[config.mk]
export PLATFORM = asap7
export DESIGN_NAME = uart_cmd_parser
export DESIGN_NICKNAME = d
export VERILOG_FILES = /design/src/rtl/uart_cmd_parser.sv
export SDC_FILE = /design/constraint.sdc
export NUM_CORES = 1
export LEC_CHECK = 0
export ABC_AREA = 1
export BUFFER_PORTS_ARGS = -buffer_cell BUFx3_ASAP7_75t_R
export CORE_MARGIN = 1
export CORE_UTILIZATION = 55
export CORNER = BC
export DETAILED_ROUTE_END_ITERATION = 7
export PLACE_DENSITY = 0.75
export SETUP_SLACK_MARGIN = 5.0
export SYNTH_ARGS = -nofsm -noshare
export SYNTH_HDL_FRONTEND = slang
export SYNTH_SLANG_ARGS = --single-unit
export TNS_END_PERCENT = 5
[constraint.sdc]
# times in ps, capacitances in fF
create_clock -name clk -period 258 [get_ports clk]
set_clock_uncertainty 10 [all_clocks]
set_input_delay 51.6 -clock clk [delete_from_list [all_inputs] [get_ports clk]]
set_output_delay 51.6 -clock clk [all_outputs]
set_load 2 [all_outputs]
[src/rtl/uart_cmd_parser.sv]
// uart_cmd_parser: parses "(x,y)" ASCII commands from a UART byte stream into place/fire commands.
// Define UART_CMD_ECHO_EN to echo every received byte on tx_data/tx_valid one cycle later.
module uart_cmd_parser #(
  parameter int TIMEOUT_CYCLES = 1_000_000,
  parameter int TO_W           = 20
) (
  input  logic       clk,
  input  logic       rst_n,
  input  logic [7:0] rx_data,
  input  logic       rx_valid,
  input  logic [2:0] game_state,
  output logic       cmd_valid,
  input  logic       cmd_ready,
  output logic [3:0] cmd_x,
  output logic [3:0] cmd_y,
  output logic       cmd_fire,
  output logic       cmd_player,
  output logic       err,
  output logic [1:0] err_code,
  output logic [7:0] tx_data,
  output logic       tx_valid
);
  typedef enum logic [2:0] {IDLE, GOT_OPEN, GOT_X, GOT_COMMA, GOT_Y, GOT_CLOSE, DISCARD, PEND} state_e;
  state_e state_q, state_d;
  logic [3:0] x_q, x_d, y_q, y_d, cmd_x_q, cmd_x_d, cmd_y_q, cmd_y_d;
  logic fire_q, fire_d, player_q, player_d, err_q, err_d;
  logic [1:0] code_q, code_d;
  logic [TO_W-1:0] to_q, to_d;
  logic is_digit, is_term, is_space, gs_ok, timing, timeout, bad, done;
  logic [3:0] digit;
  assign is_digit = rx_data >= 8'h30 && rx_data <= 8'h39;
  assign is_term  = rx_data == 8'h0D || rx_data == 8'h0A;
  assign is_space = rx_data == 8'h20;
  assign digit    = rx_data[3:0];
  assign gs_ok    = game_state >= 3'd1 && game_state <= 3'd4;
  assign timing   = state_q inside {GOT_OPEN, GOT_X, GOT_COMMA, GOT_Y, GOT_CLOSE};
  assign timeout  = timing && !rx_valid && to_q == TO_W'(TIMEOUT_CYCLES - 1);
  assign to_d     = (timing && !rx_valid) ? to_q + 1'b1 : '0;
  always_comb begin
    state_d  = state_q;
    x_d      = x_q;
    y_d      = y_q;
    cmd_x_d  = cmd_x_q;
    cmd_y_d  = cmd_y_q;
    fire_d   = fire_q;
    player_d = player_q;
    err_d    = 1'b0;
    code_d   = code_q;
    bad      = 1'b0;
    done     = 1'b0;
    if (state_q == PEND) begin
      if (rx_valid) begin
        err_d  = 1'b1;
        code_d = 2'd3;
      end
      if (cmd_ready) state_d = IDLE;
    end else if (timeout) begin
      err_d   = 1'b1;
      code_d  = 2'd1;
      state_d = IDLE;
    end else if (rx_valid && !is_space) begin
      case (state_q)
        IDLE:
          if (rx_data == 8'h28) state_d = GOT_OPEN;
          else if (is_digit) begin
            x_d     = digit;
            state_d = GOT_X;
          end else if (!is_term) bad = 1'b1;
        GOT_OPEN:
          if (is_digit) begin
            x_d     = digit;
            state_d = GOT_X;
          end else bad = 1'b1;
        GOT_X:
          if (rx_data == 8'h2C) state_d = GOT_COMMA;
          else bad = 1'b1;
        GOT_COMMA:
          if (is_digit) begin
            y_d     = digit;
            state_d = GOT_Y;
          end else bad = 1'b1;
        GOT_Y:
          if (rx_data == 8'h29) state_d = GOT_CLOSE;
          else if (is_term) done = 1'b1;
          else bad = 1'b1;
        GOT_CLOSE:
          if (is_term) done = 1'b1;
          else bad = 1'b1;
        DISCARD:
          if (is_term) state_d = IDLE;
        default: ;
      endcase
      // a terminator that is itself the offending byte already ends the line
      if (bad) begin
        err_d   = 1'b1;
        code_d  = 2'd0;
        state_d = is_term ? IDLE : DISCARD;
      end
      if (done && gs_ok) begin
        cmd_x_d  = x_q;
        cmd_y_d  = y_q;
        fire_d   = game_state >= 3'd3;
        player_d = game_state == 3'd2 || game_state == 3'd4;
        state_d  = PEND;
      end else if (done) begin
        err_d   = 1'b1;
        code_d  = 2'd2;
        state_d = IDLE;
      end
    end
  end
  always_ff @(posedge clk or negedge rst_n)
    if (!rst_n) begin
      state_q  <= IDLE;
      x_q      <= '0;
      y_q      <= '0;
      cmd_x_q  <= '0;
      cmd_y_q  <= '0;
      fire_q   <= 1'b0;
      player_q <= 1'b0;
      err_q    <= 1'b0;
      code_q   <= '0;
      to_q     <= '0;
    end else begin
      state_q  <= state_d;
      x_q      <= x_d;
      y_q      <= y_d;
      cmd_x_q  <= cmd_x_d;
      cmd_y_q  <= cmd_y_d;
      fire_q   <= fire_d;
      player_q <= player_d;
      err_q    <= err_d;
      code_q   <= code_d;
      to_q     <= to_d;
    end
  assign cmd_valid  = state_q == PEND;
  assign cmd_x      = cmd_x_q;
  assign cmd_y      = cmd_y_q;
  assign cmd_fire   = fire_q;
  assign cmd_player = player_q;
  assign err        = err_q;
  assign err_code   = code_q;
`ifdef UART_CMD_ECHO_EN
  logic [7:0] tx_data_q;
  logic       tx_valid_q;
  always_ff @(posedge clk or negedge rst_n)
    if (!rst_n) begin
      tx_data_q  <= '0;
      tx_valid_q <= 1'b0;
    end else begin
      tx_valid_q <= rx_valid;
      if (rx_valid) tx_data_q <= rx_data;
    end
  assign tx_data  = tx_data_q;
  assign tx_valid = tx_valid_q;
`else
  assign tx_data  = 8'h00;
  assign tx_valid = 1'b0;
`endif
endmodule

==> results.sh <==
export IMPL_dp_hpwl_um=608
export IMPL_port_buffers=28
export IMPL_clk_path_buf_depth=2
export IMPL_ys_flop_type="DFFASRHQNx1"
export IMPL_grt_max_degree=45
export IMPL_layout_nets=474
export IMPL_p_leak_uw=0.0300
export IMPL_rsz0062_at_grt="false"
export IMPL_synth_seq_area_share_pct=34.6
export IMPL_drt_iter0_drc=37
export IMPL_n_antenna_cell=0
export IMPL_max_freq_mhz=4140
export IMPL_cts_resized=0
export IMPL_power_density_nw_per_um2=15900
export IMPL_hold_path_class="primary input to async pin"
export IMPL_grt_pass1_vias=2955
export IMPL_yosysWarnings=1
export IMPL_syn_to_final_growth_pct=14.2
export IMPL_vias=3027
export IMPL_setup_tns_ps=0
export IMPL_netlist_instances=376
export IMPL_start_util_pct=56.5
export IMPL_placedInstanceArea_um2=53.7
export IMPL_yosysMostFrequentCell="INVx1"
export IMPL_grt_pass1_wl_um=1280
export IMPL_syn_area_um2=48.2
export IMPL_arrival_ps=261
export IMPL_slowest_stage="DFFASRHQNx1"
export IMPL_ctsRootBufferMaster="BUFx2"
export IMPL_die_x_um=11.4
export IMPL_grt_usage_pct=7.61
export IMPL_drtPass1Iterations=3
export IMPL_vdd_drop_max_mv=5.03
export IMPL_htreeDepth=2
export IMPL_synth_top_area_share_pct=34.6
export IMPL_die_area_um2=129
export IMPL_fin_crit_ps=241
export IMPL_drive_gt1_share_pct=24.8
export IMPL_ys_seq_elements=44
export IMPL_totalWireLength_um=744
export IMPL_postCtsSetupRepairBufs=0
export IMPL_dieHeight_um=11.4
export IMPL_synth_cell_types=29
export IMPL_drc_errors=0
export IMPL_core_um2=85.3
export IMPL_end_kind="register"
export IMPL_syn_area_per_cell_um2=0.128
export IMPL_synth_area_leaders="DFFASRHQNx1 (35%), NAND2x1 (9.4%), NOR2x1 (8.5%), OAI21x1 (6.1%), INVx1 (5.2%)"
export IMPL_synth_top_cell_by_area="DFFASRHQNx1"
export IMPL_finalHoldViolations=0
export IMPL_setup_worst_path_start_class="register"
export IMPL_critPathKind="register to register"
export IMPL_setup_viol=0
export IMPL_hold_buffers=0
export IMPL_synth_common_cells="INVx1 (57), NAND2x1 (52), NOR2x1 (47)"
export IMPL_cpPeakStageDelay_ps=53
export IMPL_postLayoutCellArea_um2=55.0
export IMPL_cts_tree="built"
export IMPL_wl_per_cell_um=1.41
export IMPL_cts_buffers=5
export IMPL_rows=34
export IMPL_fillers=494
export IMPL_tightest_slew_ps=100
export IMPL_via_per_inst=5.73
export IMPL_slew_headroom_pct=68.6
export IMPL_cts_sinks=44
export IMPL_antenna_left=0
export IMPL_fin_crit_sh_pct=93.6
export IMPL_critPathRequiredTime_ps=277
export IMPL_io_pins=38
export IMPL_async_flop_share_pct=100
export IMPL_maxCapViolCount=0
export IMPL_cts_clk_slew_worst_paths_ps=34
export IMPL_status="complete, no violations"
export IMPL_clock_latency_ps=42
export IMPL_slew_viol_final=0
export IMPL_finalWeightedCongestion=0.533
export IMPL_worstPathCellList="NOR2x1 -> NAND2x2 -> NOR2x2 -> NAND2x2 -> NOR2x1 -> AND2x4 -> NAND2x2 -> NOR2x2 -> AO21x1 -> NOR2x1"
export IMPL_cp_max_fo=6
export IMPL_gr_total_overflow=0
[metal layers]
layer	routed length [um]	global-route usage (%)	part of all wire [%]	vias to the layer above
M1	-	-	-	1254
M2	288	17.6	39	1624
M5	21	2.05	2.8	0
M6	0	0	0	0
M4	65	2.01	8.7	26
M7	0	0	0	-
M3	369	15.4	50	123
[registers in the layout, indices dropped and copies added, names as in the netlist]
register    cells
state_q         3
to_q           20
y_q             4
cmd_x           4
cmd_player      1
err             1
cmd_y           4
err_code        2
x_q             4
cmd_fire        1
[cell usage in the layout (no fill, tap or decap), drive strengths merged]
| cell | n |
|---|---|
| INV | 68 |
| AND2 | 17 |
| OR4 | 1 |
| NOR3 | 4 |
| TIELO | 9 |
| XOR2 | 1 |
| NOR2 | 57 |
| AOI211 | 1 |
| AOI21 | 20 |
| TIEHI | 44 |
| DFFASRHQN | 44 |
| BUF | 51 |
| AO21 | 12 |
| OAI21 | 25 |
| NAND3 | 15 |
| OA21 | 6 |
| AND3 | 18 |
| NAND2 | 67 |
[final cells by class]
type | count | area [um^2] | share of cell area (%)
multi-input combinational | 244 | 26.2 | 47.7
sequential | 44 | 16.7 | 30.3
timing repair buffer | 46 | 4.14 | 7.53
inverter | 65 | 3.05 | 5.54
tie | 53 | 2.32 | 4.21
tap | 68 | 1.98 | 3.60
clock buffer | 5 | 0.365 | 0.663
clock inverter | 3 | 0.262 | 0.477
[report_power, final]
part | internal, uW | leakage, uW | switching [uW] | total (uW)
sequential | 238 | 0.00476 | 29.0 | 267
clock | 35.2 | 0.000413 | 93.8 | 129
combinational | 175 | 0.0248 | 306 | 481
[metrics by stage]
| step | std cells | hold slack (ps) | power, uW | setup slack [ps] | util (%) |
|---|---|---|---|---|---|
| after floorplan | 427 | 24.7 | 684 | 28.3 | - |
| after global placement | 512 | 28.0 | 746 | 18.3 | 63.0 |
| after detailed placement | 512 | 28.4 | 750 | 13.7 | 63.0 |
| after CTS | 520 | 7.94 | 876 | 13.5 | 63.7 |
| after global routing | 528 | 4.49 | 911 | 4.69 | 64.5 |
| final | 528 | 4.19 | 876 | 16.5 | 64.5 |
[kinds of logic (layout without fill, tap and decap cells)]
kind of cell,Yosys count,count (layout),synth area share [%]
AO/OA/AOI/OAI,64,64,14.7
flip-flops,44,44,34.6
other,2,53,0.182
XOR/XNOR,1,1,0.333
AND/OR/NAND/NOR,179,179,39.4
buffers and inverters,86,119,10.8
[path summary, 6_finish.rpt]
path	start	slack [ps]	end	cells after the start
worst min-delay path	rst_n	4	to_q[3]$_DFF_PN0_	1
max in group asynchronous	rst_n	204	cmd_x[0]$_DFFE_PN0P_	1
worst max-delay path	to_q[0]$_DFF_PN0_	17	to_q[18]$_DFF_PN0_	10
worst min register to register	cmd_x[2]$_DFFE_PN0P_	29	cmd_x[2]$_DFFE_PN0P_	1
worst max register to register	to_q[0]$_DFF_PN0_	17	to_q[18]$_DFF_PN0_	10
min in group clk	game_state[2]	9	cmd_fire$_DFFE_PN0P_	3
[critical path, delay by kind of cell, from the launching register on]
kind / cells / cell delay (ps)
AO/OA/AOI/OAI: 1 / 22
AND/OR/NAND/NOR: 9 / 140
flip-flops: 1 / 53
Power figures use the tool's default switching activity.
